===== config.mk =====
export PLATFORM = asap7
export DESIGN_NAME = nibble_serial_adder
export DESIGN_NICKNAME = d
export VERILOG_FILES = /design/src/rtl/nibble_adder_pkg.sv /design/src/rtl/nibble_serial_adder_rca.sv /design/src/rtl/nibble_serial_adder.sv
export SDC_FILE = /design/constraint.sdc
export NUM_CORES = 1
export LEC_CHECK = 0
export BUFFER_PORTS_ARGS = -buffer_cell BUFx2_ASAP7_75t_R
export CORE_MARGIN = 1
export CORE_UTILIZATION = 52
export CORNER = BC
export CTS_CLUSTER_DIAMETER = 15
export CTS_CLUSTER_SIZE = 25
export DETAILED_ROUTE_END_ITERATION = 10
export PLACE_DENSITY = 0.78
export RECOVER_POWER = 100
export SYNTH_ARGS = -nofsm -noshare
export SYNTH_HDL_FRONTEND = slang
export SYNTH_SLANG_ARGS = --single-unit
export TNS_END_PERCENT = 5

===== constraint.sdc =====
# times in ps, capacitances in fF
create_clock -name clk -period 190 [get_ports clk]
set_input_delay 38 -clock clk [delete_from_list [all_inputs] [get_ports clk]]
set_output_delay 38 -clock clk [all_outputs]
set_load 1 [all_outputs]

===== src/rtl/nibble_adder_pkg.sv =====
// Shared constants and types for the nibble-serial adder.
//   NIBBLE_W  : width of one adder slice
//   state_t   : control FSM encoding
//   idx_width : bit width needed to count the nibbles of one operation
package nibble_adder_pkg;

  localparam int NIBBLE_W = 4;

  typedef enum logic [1:0] {
    IDLE = 2'd0,
    RUN  = 2'd1,
    DONE = 2'd2
  } state_t;

  // A single-nibble operation still needs a 1-bit counter.
  function automatic int idx_width(input int n);
    return (n > 1) ? $clog2(n) : 1;
  endfunction

endpackage


===== src/rtl/nibble_serial_adder_rca.sv =====
// 4-bit ripple-carry adder slice.
//   a, b : 4-bit addends
//   cin  : carry in
//   sum  : 5-bit result, carry-out in bit 4
module nibble_serial_adder_rca (
  input  logic [3:0] a,
  input  logic [3:0] b,
  input  logic       cin,
  output logic [4:0] sum
);

  // Separate carry nets keep the ripple chain free of vector self-dependency.
  logic c1, c2, c3, c4;

  assign sum[0] = a[0] ^ b[0] ^ cin;
  assign c1     = (a[0] & b[0]) | (a[0] & cin) | (b[0] & cin);
  assign sum[1] = a[1] ^ b[1] ^ c1;
  assign c2     = (a[1] & b[1]) | (a[1] & c1) | (b[1] & c1);
  assign sum[2] = a[2] ^ b[2] ^ c2;
  assign c3     = (a[2] & b[2]) | (a[2] & c2) | (b[2] & c2);
  assign sum[3] = a[3] ^ b[3] ^ c3;
  assign c4     = (a[3] & b[3]) | (a[3] & c3) | (b[3] & c3);
  assign sum[4] = c4;

endmodule


===== src/rtl/nibble_serial_adder.sv =====
// Multi-cycle WIDTH-bit adder that reuses one 4-bit ripple-carry slice,
// processing one nibble per clock, least-significant first.
//   clk, rst_n : clock and asynchronous active-low reset
//   start      : request, accepted when not busy
//   a, b, cin  : operands and carry-in, captured with start
//   busy       : nibbles in flight
//   done       : one-cycle completion pulse
//   sum, cout  : result, held until the next completion
module nibble_serial_adder
  import nibble_adder_pkg::*;
#(
  parameter int WIDTH = 16
) (
  input  logic             clk,
  input  logic             rst_n,
  input  logic             start,
  input  logic [WIDTH-1:0] a,
  input  logic [WIDTH-1:0] b,
  input  logic             cin,
  output logic             busy,
  output logic             done,
  output logic [WIDTH-1:0] sum,
  output logic             cout
);

  localparam int NIBBLES = WIDTH / NIBBLE_W;
  localparam int IDX_W   = idx_width(NIBBLES);
  localparam logic [IDX_W-1:0] LAST_IDX = IDX_W'(NIBBLES - 1);

  if (WIDTH < NIBBLE_W || (WIDTH % NIBBLE_W) != 0) begin : g_bad_width
    $error("nibble_serial_adder: WIDTH must be a non-zero multiple of 4");
  end

  state_t                      state;
  logic [WIDTH-1:0]            a_sh;
  logic [WIDTH-1:0]            b_sh;
  logic [WIDTH-1:0]            res_sh;
  logic                        carry_q;
  logic [IDX_W-1:0]            idx;
  logic [NIBBLE_W:0]           slice_sum;
  logic [WIDTH+NIBBLE_W-1:0]   res_cat;

  nibble_serial_adder_rca u_slice (
    .a   (a_sh[NIBBLE_W-1:0]),
    .b   (b_sh[NIBBLE_W-1:0]),
    .cin (carry_q),
    .sum (slice_sum)
  );

  // New nibble enters at the top; after NIBBLES shifts the word is aligned.
  assign res_cat = {slice_sum[NIBBLE_W-1:0], res_sh};

  always_ff @(posedge clk or negedge rst_n) begin
    if (!rst_n) begin
      state   <= IDLE;
      a_sh    <= '0;
      b_sh    <= '0;
      res_sh  <= '0;
      carry_q <= 1'b0;
      idx     <= '0;
      sum     <= '0;
      cout    <= 1'b0;
    end else begin
      case (state)
        IDLE, DONE: begin
          if (start) begin
            a_sh    <= a;
            b_sh    <= b;
            carry_q <= cin;
            idx     <= '0;
            state   <= RUN;
          end else begin
            state <= IDLE;
          end
        end
        RUN: begin
          res_sh  <= res_cat[WIDTH+NIBBLE_W-1:NIBBLE_W];
          carry_q <= slice_sum[NIBBLE_W];
          a_sh    <= a_sh >> NIBBLE_W;
          b_sh    <= b_sh >> NIBBLE_W;
          idx     <= idx + 1'b1;
          if (idx == LAST_IDX) begin
            sum   <= res_cat[WIDTH+NIBBLE_W-1:NIBBLE_W];
            cout  <= slice_sum[NIBBLE_W];
            state <= DONE;
          end
        end
        default: state <= IDLE;
      endcase
    end
  end

  assign busy = (state == RUN);
  assign done = (state == DONE);

endmodule


===== asap7_excerpts/config.mk =====
# Excerpt of asap7/config.mk
# The design's config.mk overrides what is set with ?=.
export DONT_USE_CELLS          = *x1p*_ASAP7* *xp*_ASAP7*
export DONT_USE_CELLS          += SDF* ICG*
export MIN_ROUTING_LAYER       ?= M2
export MIN_CLK_ROUTING_LAYER   ?= M4
export MAX_ROUTING_LAYER       ?= M7

===== asap7_excerpts/tech.lef =====
# Excerpt of asap7/lef/asap7_tech_1x_201209.lef
LAYER M1
  TYPE ROUTING ;
  DIRECTION VERTICAL ;
  PITCH 0.036 ;
  WIDTH 0.018 ;
END M1
LAYER M2
  TYPE ROUTING ;
  DIRECTION HORIZONTAL ;
  WIDTH 0.018 ;
  PITCH 0.045 0.036 ;
END M2
LAYER M3
  TYPE ROUTING ;
  DIRECTION VERTICAL ;
  PITCH 0.036 ;
  WIDTH 0.018 ;
END M3
LAYER M4
  TYPE ROUTING ;
  DIRECTION HORIZONTAL ;
  PITCH 0.048 ;
  WIDTH 0.024 ;
END M4
LAYER M5
  TYPE ROUTING ;
  DIRECTION VERTICAL ;
  PITCH 0.048 ;
  WIDTH 0.024 ;
END M5
LAYER M6
  TYPE ROUTING ;
  DIRECTION HORIZONTAL ;
  PITCH 0.064 ;
  WIDTH 0.032 ;
END M6
LAYER M7
  TYPE ROUTING ;
  DIRECTION VERTICAL ;
  PITCH 0.064 ;
  WIDTH 0.032 ;
  TYPE ROUTING ;
  DIRECTION VERTICAL ;
END M7
# Excerpt of asap7/lef/asap7sc7p5t_28_R_1x_220121a.lef
SITE asap7sc7p5t
  CLASS CORE ;
  SIZE 0.054 BY 0.270 ;
END asap7sc7p5t

===== asap7_excerpts/setRC.tcl =====
# Excerpt of asap7/setRC.tcl
# kohm/um and fF/um, for estimates until the routed wires are extracted.
set_layer_rc -layer M2 -resistance 4.62311E-02 -capacitance 1.84542E-01
set_layer_rc -layer M3 -resistance 3.63251E-02 -capacitance 1.53955E-01
set_layer_rc -layer M4 -resistance 2.03083E-02 -capacitance 1.89434E-01
set_layer_rc -layer M5 -resistance 1.93005E-02 -capacitance 1.71593E-01
set_layer_rc -layer M6 -resistance 1.18619E-02 -capacitance 1.76146E-01
set_layer_rc -layer M7 -resistance 1.25311E-02 -capacitance 1.47030E-01
set_wire_rc -signal -resistance 3.23151E-02 -capacitance 1.73323E-01
set_wire_rc -clock -resistance 5.13971E-02 -capacitance 1.44549E-01

===== asap7_excerpts/cells.lib =====
/* An excerpt, not the whole library; the values are those that the flow read. Cells: for some kinds
   of gate, the type with the most total area after synthesis of the first run. It also covers part
   of the worst setup path after layout of the first run. Some of that path's arcs have their delay
   table, in full. The other tables are samples, cut to their first index points. All files have the
   units and conditions of the first. Other cells, attributes and tables are omitted. */
/* asap7/lib/NLDM/asap7sc7p5t_AO_RVT_FF_nldm_211120.lib.gz */
library (asap7sc7p5t_AO_RVT_FF_nldm_211120) {
  delay_model : table_lookup;
  capacitive_load_unit (1,ff);
  leakage_power_unit : "1pW";
  time_unit : "1ps";
  voltage_unit : "1V";
  nom_temperature : 0;
  nom_voltage : 0.77;
  operating_conditions (PVT_0P77V_0C) {
    process : 1;
    temperature : 0;
    voltage : 0.77;
  }
  power_lut_template (power_template_7x7_x1) {
    variable_1 : input_transition_time;
    variable_2 : total_output_net_capacitance;
  }
  cell (AO221x1_ASAP7_75t_R) {
    area : 0.1458;
    leakage_power () {
      value : 77.6341;
    }
    pin (Y) {
      direction : output;
      function : "(A1 * A2) + (B1 * B2) + (C)";
      internal_power () {
        related_pin : "C";
        when : "(!A1 * !A2 * !B1 * !B2)";
        rise_power (power_template_7x7_x1) {
          index_1 ("5, 10");
          index_2 ("0.72, 1.44, 2.88");
          values ( \
            "0.123873, 0.128835, 0.134348", \
            "0.120239, 0.124969, 0.129307" \
          );
        }
      }
    }
    pin (A1) {
      direction : input;
      capacitance : 0.524398;
    }
    pin (A2) {
      direction : input;
      capacitance : 0.490212;
    }
    pin (B1) {
      direction : input;
      capacitance : 0.570435;
    }
    pin (B2) {
      direction : input;
      capacitance : 0.537586;
    }
    pin (C) {
      direction : input;
      capacitance : 0.534412;
    }
  }
}
/* asap7/lib/NLDM/asap7sc7p5t_INVBUF_RVT_FF_nldm_220122.lib.gz */
library (asap7sc7p5t_INVBUF_RVT_FF_nldm_211120) {
  lu_table_template (delay_template_7x7_x1) {
    variable_1 : input_net_transition;
    variable_2 : total_output_net_capacitance;
  }
  cell (BUFx2_ASAP7_75t_R) {
    area : 0.0729;
    leakage_power () {
      value : 86.9786;
    }
    pin (Y) {
      direction : output;
      function : "A";
    }
    pin (A) {
      direction : input;
      capacitance : 0.577042;
    }
  }
  cell (INVx1_ASAP7_75t_R) {
    area : 0.04374;
    leakage_power () {
      value : 32.6162;
    }
    pin (Y) {
      direction : output;
      function : "!A";
      timing () {
        related_pin : "A";
        timing_sense : negative_unate;
        timing_type : combinational;
        cell_fall (delay_template_7x7_x1) {
          index_1 ("5, 10, 20, 40, 80, 160, 320");
          index_2 ("0.72, 1.44, 2.88, 5.76, 11.52, 23.04, 46.08");
          values ( \
            "4.69356, 6.37879, 9.72935, 16.3992, 29.7051, 56.2699, 109.458", \
            "5.91043, 7.93671, 11.3697, 17.9746, 31.2557, 57.8164, 110.967", \
            "7.4414, 10.1602, 14.3589, 21.2492, 34.4354, 61.0358, 114.182", \
            "9.35102, 13.0167, 18.6943, 27.2499, 40.9069, 67.4718, 120.526", \
            "11.6061, 16.525, 24.021, 35.6269, 53.035, 80.1167, 133.667", \
            "14.0438, 20.6049, 30.6629, 45.8437, 69.4384, 104.651, 159.314", \
            "15.9662, 24.7547, 38.2493, 58.9832, 90.5531, 137.12, 207.424" \
          );
        }
      }
    }
    pin (A) {
      direction : input;
      capacitance : 0.683716;
    }
  }
}
/* asap7/lib/NLDM/asap7sc7p5t_SIMPLE_RVT_FF_nldm_211120.lib.gz */
library (asap7sc7p5t_SIMPLE_RVT_FF_nldm_250407) {
  lu_table_template (delay_template_7x7) {
    variable_1 : input_net_transition;
    variable_2 : total_output_net_capacitance;
  }
  cell (AND3x1_ASAP7_75t_R) {
    area : 0.08748;
    cell_leakage_power : 64.4823;
    leakage_power () {
      value : 64.4823;
    }
    pin (Y) {
      direction : output;
      function : "(A * B * C)";
    }
    pin (A) {
      direction : input;
      capacitance : 0.653322;
    }
    pin (B) {
      direction : input;
      capacitance : 0.612447;
    }
    pin (C) {
      direction : input;
      capacitance : 0.645417;
    }
  }
  cell (AND4x1_ASAP7_75t_R) {
    area : 0.10206;
    pin (Y) {
      direction : output;
      function : "(A * B * C * D)";
      timing () {
        related_pin : "C";
        timing_sense : positive_unate;
        timing_type : combinational;
        cell_fall (delay_template_7x7) {
          index_1 ("5, 10, 20, 40, 80, 160, 320");
          index_2 ("0.72, 1.44, 2.88, 5.76, 11.52, 23.04, 46.08");
          values ( \
            "11.5467, 13.4994, 17.0254, 23.7901, 37.1451, 63.7872, 117.007", \
            "13.2282, 15.187, 18.7223, 25.4877, 38.8496, 65.4955, 118.718", \
            "16.1292, 18.114, 21.6733, 28.4533, 41.8214, 68.4542, 121.647", \
            "20.1537, 22.2116, 25.8396, 32.6803, 46.0816, 72.7236, 125.953", \
            "25.5857, 27.7904, 31.5001, 38.3532, 51.7649, 78.452, 131.662", \
            "32.793, 35.2449, 39.1874, 46.1142, 59.4887, 86.1596, 139.462", \
            "42.475, 45.3423, 49.6971, 56.8679, 70.3069, 97.0774, 150.309" \
          );
        }
      }
    }
    pin (A) {
      direction : input;
      capacitance : 0.65759;
    }
    pin (B) {
      direction : input;
      capacitance : 0.613859;
    }
    pin (C) {
      direction : input;
      capacitance : 0.612111;
    }
    pin (D) {
      direction : input;
      capacitance : 0.630056;
    }
  }
}
/* asap7/lib/NLDM/asap7sc7p5t_SEQ_RVT_FF_nldm_220123.lib */
library (asap7sc7p5t_SEQ_RVT_FF_nldm_220123) {
  power_lut_template (passive_power_template_7x1) {
    variable_1 : input_transition_time;
  }
  cell (DFFASRHQNx1_ASAP7_75t_R) {
    area : 0.37908;
    leakage_power () {
      value : 190.671;
    }
    pin (QN) {
      direction : output;
      function : "IQN";
    }
    pin (CLK) {
      direction : input;
      capacitance : 0.503152;
      internal_power () {
        when : "(!D * !RESETN * !SETN * !QN)";
        rise_power (passive_power_template_7x1) {
          index_1 ("5, 10, 20");
          values ( \
            "0.3345, 0.32966, 0.324972" \
          );
        }
      }
    }
    pin (D) {
      direction : input;
      capacitance : 0.623429;
    }
    pin (RESETN) {
      direction : input;
      capacitance : 0.802909;
    }
    pin (SETN) {
      direction : input;
      capacitance : 1.16446;
    }
    ff (IQN,IQNN) {
      clear : "!SETN";
      clocked_on : "CLK";
      next_state : "!D";
      preset : "!RESETN";
    }
  }
}

Use of the excerpt's cells after synthesis of the first run:

Cells by type
* DFFASRHQNx1: number 66, area of all instances 25.019 um^2
* AO221x1: number 20, area of all instances 2.916 um^2
* AND3x1: number 32, area of all instances 2.799 um^2
* INVx1: number 52, area of all instances 2.274 um^2
* AND4x1: number 17, area of all instances 1.735 um^2
* BUFx2: number 14, area of all instances 1.021 um^2
* other types (21): number 84, area of all instances 10.060 um^2
* all cells: number 285, area of all instances 45.825 um^2

Slew, load and delay along the final worst setup path of the first run:

With extracted wires. A load is pins plus wire; the timer also models wire resistance, so a delay can differ from the table's value at that load.

* path type: register to register
* launch clock arrival: 44.9 ps

Arcs
* DFFASRHQNx1: pins CLK->QN, edges rise->fall, wire delay to the input 0.0 ps, slew at the input 23.5 ps, fanout 2, output load 3.09 fF, arc delay 52.5 ps, output arrival 97.4 ps
* FAx1: pins B->CON, edges fall->rise, wire delay to the input 0.1 ps, slew at the input 28.2 ps, fanout 1, output load 0.73 fF, arc delay 21.5 ps, output arrival 118.9 ps
* INVx1: pins A->Y, edges rise->fall, wire delay to the input 0.0 ps, slew at the input 28.5 ps, fanout 1, output load 2.02 fF, arc delay 13.2 ps, output arrival 132.1 ps
* FAx1: pins CI->CON, edges fall->rise, wire delay to the input 0.3 ps, slew at the input 17.1 ps, fanout 1, output load 1.88 fF, arc delay 23.3 ps, output arrival 155.7 ps
* FAx1: pins CI->CON, edges rise->fall, wire delay to the input 0.1 ps, slew at the input 38.9 ps, fanout 1, output load 0.72 fF, arc delay 19.1 ps, output arrival 174.9 ps
* INVx1: pins A->Y, edges fall->rise, wire delay to the input 0.0 ps, slew at the input 24.9 ps, fanout 1, output load 1.70 fF, arc delay 13.3 ps, output arrival 188.3 ps
* FAx1: pins CI->SN, edges rise->fall, wire delay to the input 0.1 ps, slew at the input 16.5 ps, fanout 2, output load 1.43 fF, arc delay 38.5 ps, output arrival 226.9 ps
* AND4x1: pins C->Y, edges fall->fall, wire delay to the input 0.1 ps, slew at the input 32.3 ps, fanout 1, output load 1.34 fF, arc delay 20.3 ps, output arrival 247.2 ps
* AOI21x1: pins B->Y, edges fall->rise, wire delay to the input 0.1 ps, slew at the input 10.1 ps, fanout 1, output load 0.68 fF, arc delay 9.0 ps, output arrival 256.3 ps

* arrival time: 256.4 ps
* data required time: 222.0 ps
* slack: -34.4 ps

==> reports/qor.yml, run 1 <==
cts:
  clk_latency_ps: 46
  cts_tree: "done"
  cts_buffers: 9
  htree_levels: 3
  cts_root_buffer: "BUFx2"
  clock_path_buffers: 2
  path_clk_slew_ps: 25
  cts_sinks: 66
power:
  p_per_area_nw_per_um2: 47200
  p_sw_share_pct: 38.2
  comb_power_share_pct: 44.5
  ir_worst_vdd_mv: 12.2
  power.internal_mw: 1.62
  fin_total_pwr_mw: 2.62
  p_leak_nw: 23.1
  clkPwrFrac_pct: 15.1
  seqPwrFrac_pct: 40.4
  switching_power_mw: 1.00
floorplanning:
  die_w_um: 11.4
  die_h_um: 11.4
  start_util_pct: 53.4
  rows: 34
  core_um2: 85.8
  dieArea_um2: 130
  num_io_pins: 55
layout:
  final_cell_area_um2: 55.5
  mostFrequentLayoutCell: "BUFx2"
  nNetsFinal: 450
  fillers: 448
  fin_cells: 483
  diodes: 0
  areaGrowthSynthToFinish_pct: 21.1
  final_cell_mix: "BUFx2 (67), DFFASRHQNx1 (66), TIEHIx1 (66)"
  drive_above_1_share_pct: 23.9
yosys:
  synth.area.top_cells: "DFFASRHQNx1 (55%), AO221x1 (6.4%), AOI21x1 (6.4%)"
  syn_inst: 285
  yosys.area.top_type: "DFFASRHQNx1"
  yosysTopAreaCellShare_pct: 54.6
  synthArstFlopShare_pct: 100
  synth.distinct_cells: 27
  synth_area_um2: 45.8
  yosysWarnings: 1
  ys_seq_elements: 66
  ys.flop_type: "DFFASRHQNx1"
  ys_seq_area_share_pct: 54.6
  syn_area_per_cell_um2: 0.161
global_route:
  grt_usage_pct: 8.27
  overflow: 0
  grt_max_degree: 35
  grt_pass1_vias: 2965
  grt_pass1_wl_um: 1360
sta:
  hold_viol: 0
  setup_violations: 35
  max_clock_freq_mhz: 4460
  fin_crit_sh_pct: 118
  rsz0062_at_grt: "yes"
  fin_crit_ps: 224
  fin_worst_skew_ps: 4.03
  slew-limit-headroom_pct: 67.9
  setup_tns_ps: -317
  layout_setup_ws_ps: -34.4
  timing.final.max_slew_violations: 0
  max_slew.worst_pin.slew_ps: 103
setup_path:
  end_kind: "flop"
  critPathMaxFanout: 2
  path_class: "reg -> reg"
  crit_arrival_ps: 256
  cp.required_ps: 222
  startpoint_type: "flop"
drt:
  via_per_inst: 6.45
  wl_per_cell_um: 1.65
  drt_wl_total_um: 797
  ant_nets: 0
  route.detailed.drc: 0
  vias: 3113
  drt_pre_antenna_iters: 4
  drt_iter0_drc: 139
placed_design:
  placed_cell_area_um2: 53.7
  placed_cells: 465
  portBuffers: 54
  place.gp.congestion: 0.533
  hpwl_um: 582
flow_run:
  drv_cap: 0
run_status:
  violations: "setup timing"
  status: "finished with violations"
hold_path:
  hp-class: "in -> reg"
cells in the mapped netlist, types with 4 or more instances:
| cell | n |
|---|---|
| BUFx2 | 14 |
| FAx1 | 4 |
| DFFASRHQNx1 | 66 |
| AND3x1 | 32 |
| AOI221x1 | 4 |
| BUFx6f | 7 |
| INVx1 | 52 |
| AO21x1 | 8 |
| AO32x1 | 8 |
| AND4x1 | 17 |
| AO221x1 | 20 |
| NOR2x1 | 6 |
| AOI21x1 | 25 |
metrics by stage:
stage / setup slack (ps) / util [%] / hold WS, ps
floorplan: -20.9 / - / 21.1
global placement: -24.5 / 62.6 / 38.5
detailed placement: -31.5 / 62.6 / 39.4
CTS: -36.2 / 64.8 / 2.15
global route: -45.1 / 64.7 / 0.328
finish: -34.4 / 64.7 / 3.03
worst paths after layout:
path	from	endpoint	slack, ps	depth (start not counted)
max in group asynchronous	rst_n	a_sh[8]	104	3
max	b_sh[0]	sum[15]	-34	8
min reg2reg	sum[11]	sum[11]	39	1
min in group asynchronous	rst_n	sum[0]	6	2
min	a[1]	a_sh[1]	3	3
max reg2reg	b_sh[0]	sum[15]	-34	8
power by group through the flow:
| stage | Clock, mW | Combinational (mW) | Sequential [mW] |
|---|---|---|---|
| floorplan | 0 | 1.03 | 1.05 |
| detailed placement | 0 | 1.16 | 1.08 |
| CTS | 0.398 | 1.17 | 1.06 |
| global placement | 0 | 1.14 | 1.07 |
| global route | 0.414 | 1.23 | 1.08 |
| finish | 0.396 | 1.16 | 1.06 |
state kept, by name, summed over array words and instances, names as in the netlist:
register and count:
sum 16, cout 1, idx 2, state 2, a_sh 16, b_sh 16
carry_q 1, res_sh 12
what timing repair did:
item / 4_1_cts / 5_1_grt
gates resized for setup: 3 / 0
hold buffers: 1 / 0
setup buffers: 0 / 1
pin swaps: 14 / 12
endpoints found under the hold margin: 16 / 0
setup endpoints to repair: 27 / 42
layer usage:
layer,vias up,share of wire (%),wire [um],global-route usage (%)
M3,192,51,406,16.7
M2,1728,35,276,17.8
M1,1162,-,-,-
M5,0,2.9,23,2.95
M6,0,0,0,0
M7,-,0,0,0
M4,31,11,91,3.32
logic make-up (layout without fill, tap and decap cells):
group                    count (synthesis)  in the layout  share of synthesized area, %
buffers and inverters                   78            143                          10.6
flip-flops                              66             66                          54.6
XOR/XNOR                                 1              1                         0.350
other                                    1             66                        0.0955
AO/OA/AOI/OAI                           71             71                          19.5
adder cells (fa/ha/maj)                  4              4                          1.78
AND/OR/NAND/NOR                         64             64                          13.0
critical path, stage by stage (launching register included):
cell	delay [ps]
DFFASRHQNx1	53
FAx1	21
INVx1	13
FAx1	23
FAx1	19
INVx1	13
FAx1	39
AND4x1	20
AOI21x1	9
layout make-up:
| cell class | count | area (um^2) | share of cell area (%) |
|---|---|---|---|
| clock buffer | 14 | 1.60 | 2.89 |
| timing repair buffer | 72 | 5.47 | 9.85 |
| sequential | 66 | 25.0 | 45.1 |
| inverter | 55 | 2.51 | 4.52 |
| clock inverter | 2 | 0.175 | 0.315 |
| tap | 68 | 1.98 | 3.57 |
| multi-input combinational | 140 | 15.8 | 28.6 |
| tie | 66 | 2.89 | 5.20 |
(Power assumes the default switching activity.)
==> run 2, diff against run 1 <==
Settings changed: HOLD_SLACK_MARGIN set to 8.0.
==> reports/qor.yml, run 2 (same netlist as run 1, synthesis figures left out) <==
setup_path:
  path_cells: "FAx1 -> INVx1 -> FAx1 -> FAx1 -> INVx1 -> FAx1 -> AND4x1 -> AOI21x1"
  slowest_delay_ps: 52
  end_kind: "flop"
  cp_slowest_cell: "DFFASRHQNx1"
  path_class: "reg -> reg"
  startpoint_type: "flop"
  cp.required_ps: 222
  r2r_slack_ps: -36
  critPathMaxFanout: 2
  crit_arrival_ps: 258
  crit_top_cell: "FAx1"
sta:
  max_clock_freq_mhz: 4420
  rsz0062_at_grt: "yes"
  setup_violations: 35
  fin_worst_skew_ps: 4.17
  holdWs_ps: 11.8
  timing.final.max_slew_violations: 0
  setup_tns_ps: -283
  hold_viol: 0
  slew-limit-headroom_pct: 67.5
  fin_crit_sh_pct: 119
  max_slew.worst_pin.slew_ps: 104
  layout_setup_ws_ps: -36.1
  fin_crit_ps: 226
global_route:
  grt_pass1_wl_um: 1380
  grt_usage_pct: 8.41
  grt_max_degree: 35
  grt_pass1_vias: 3028
  overflow: 0
floorplanning:
  rows: 34
  die_h_um: 11.4
  num_io_pins: 55
  dieArea_um2: 130
  core_um2: 85.8
  die_w_um: 11.4
  start_util_pct: 53.4
cts:
  path_clk_slew_ps: 26
  cts_sinks: 66
  htree_levels: 3
  cts_tree: "done"
  clock_path_buffers: 2
  clk_latency_ps: 47
  cts_root_buffer: "BUFx2"
  cts_buffers: 9
placed_design:
  placed_cells: 465
  place.gp.congestion: 0.533
  portBuffers: 54
  hpwl_um: 582
layout:
  fin_cells: 498
  nNetsFinal: 465
  mostFrequentLayoutCell: "BUFx2"
  drive_above_1_share_pct: 26.5
  areaGrowthSynthToFinish_pct: 23.5
  final_cell_mix: "BUFx2 (82), DFFASRHQNx1 (66), TIEHIx1 (66)"
  final_core_util_pct: 66.0
  diodes: 0
  largestRegisters: "a_sh: 16 flops, b_sh: 16 flops, sum: 16 flops"
drt:
  wl_m3_um: 418
  drt_pre_antenna_iters: 4
  wl_per_cell_um: 1.64
  wl_m2_um: 283
  route.detailed.drc: 0
  m4_length_um: 89
  top_layer_used: "M5"
  ant_nets: 0
  via_per_inst: 6.41
  vias: 3194
  drt_wl_total_um: 815
  drt_iter0_drc: 127
hold_path:
  hp-class: "in -> reg"
power:
  p_leak_nw: 23.7
  fin_total_pwr_mw: 2.63
  p_per_area_nw_per_um2: 46400
  ir_worst_vdd_mv: 12.2
flow_run:
  drv_cap: 0
run_status:
  violations: "setup timing"
  status: "finished with violations"
## run 2: timing repair
item | in CTS | in global routing
endpoints found under the hold margin | 27 | 1
cloned | 0 | 0
hold buffers | 15 | 1
gates resized for setup | 3 | 0
pin swaps | 14 | 12
endpoints found under the setup margin | 27 | 42
setup buffers | 0 | 1
## run 2: path summary, 6_finish.rpt
path | startpoint | endpoint | cells past startpoint
worst max register to register | b_sh[0] | sum[15] | 8
min in group asynchronous | rst_n | cout | 4
worst min-delay path | b[3] | b_sh[3] | 3
worst max-delay path | b_sh[0] | sum[15] | 8
max in group asynchronous | rst_n | a_sh[8] | 5
worst min register to register | sum[11] | sum[11] | 1
## run 2: layout make-up
cell class                 count  area, um^2
clock buffer                  14        1.60
clock inverter                 2       0.175
fill                         436        29.2
inverter                      55        2.51
multi-input combinational    140        15.8
sequential                    66        25.0
tap                           68        1.98
tie                           66        2.89
timing repair buffer          87        6.56
## run 2: routing by layer
layer	global-route usage, %	vias up
M1	-	1192
M2	18.2	1768
M3	17.1	199
M4	3.13	35
M5	2.95	0
M6	0	0
M7	0	-
## run 2: per-stage QoR
stage	area, um^2	setup slack [ps]
after floorplan	48.7	-20.9
after global placement	53.7	-24.5
after detailed placement	53.7	-31.5
after CTS	56.6	-36.2
after global routing	56.6	-45.1
final	56.6	-36.1
## run 2: where the power goes
| part | leakage (nW) | total (mW) | switching [mW] | internal, mW |
|---|---|---|---|---|
| Combinational | 14.6 | 1.17 | 0.631 | 0.541 |
| Clock | 1.40 | 0.397 | 0.191 | 0.206 |
| Sequential | 7.67 | 1.06 | 0.181 | 0.877 |
| Total | 23.7 | 2.63 | 1.00 | 1.62 |
## run 2: worst max-delay path: cells and delay by family, from the launching register on
family	cells	cell delay (ps)
DFF	1	52
AOI/OAI and AO/OA	1	9
and+or+nand+nor	1	21
buffers and inverters	2	26
adders and majority gates	4	104
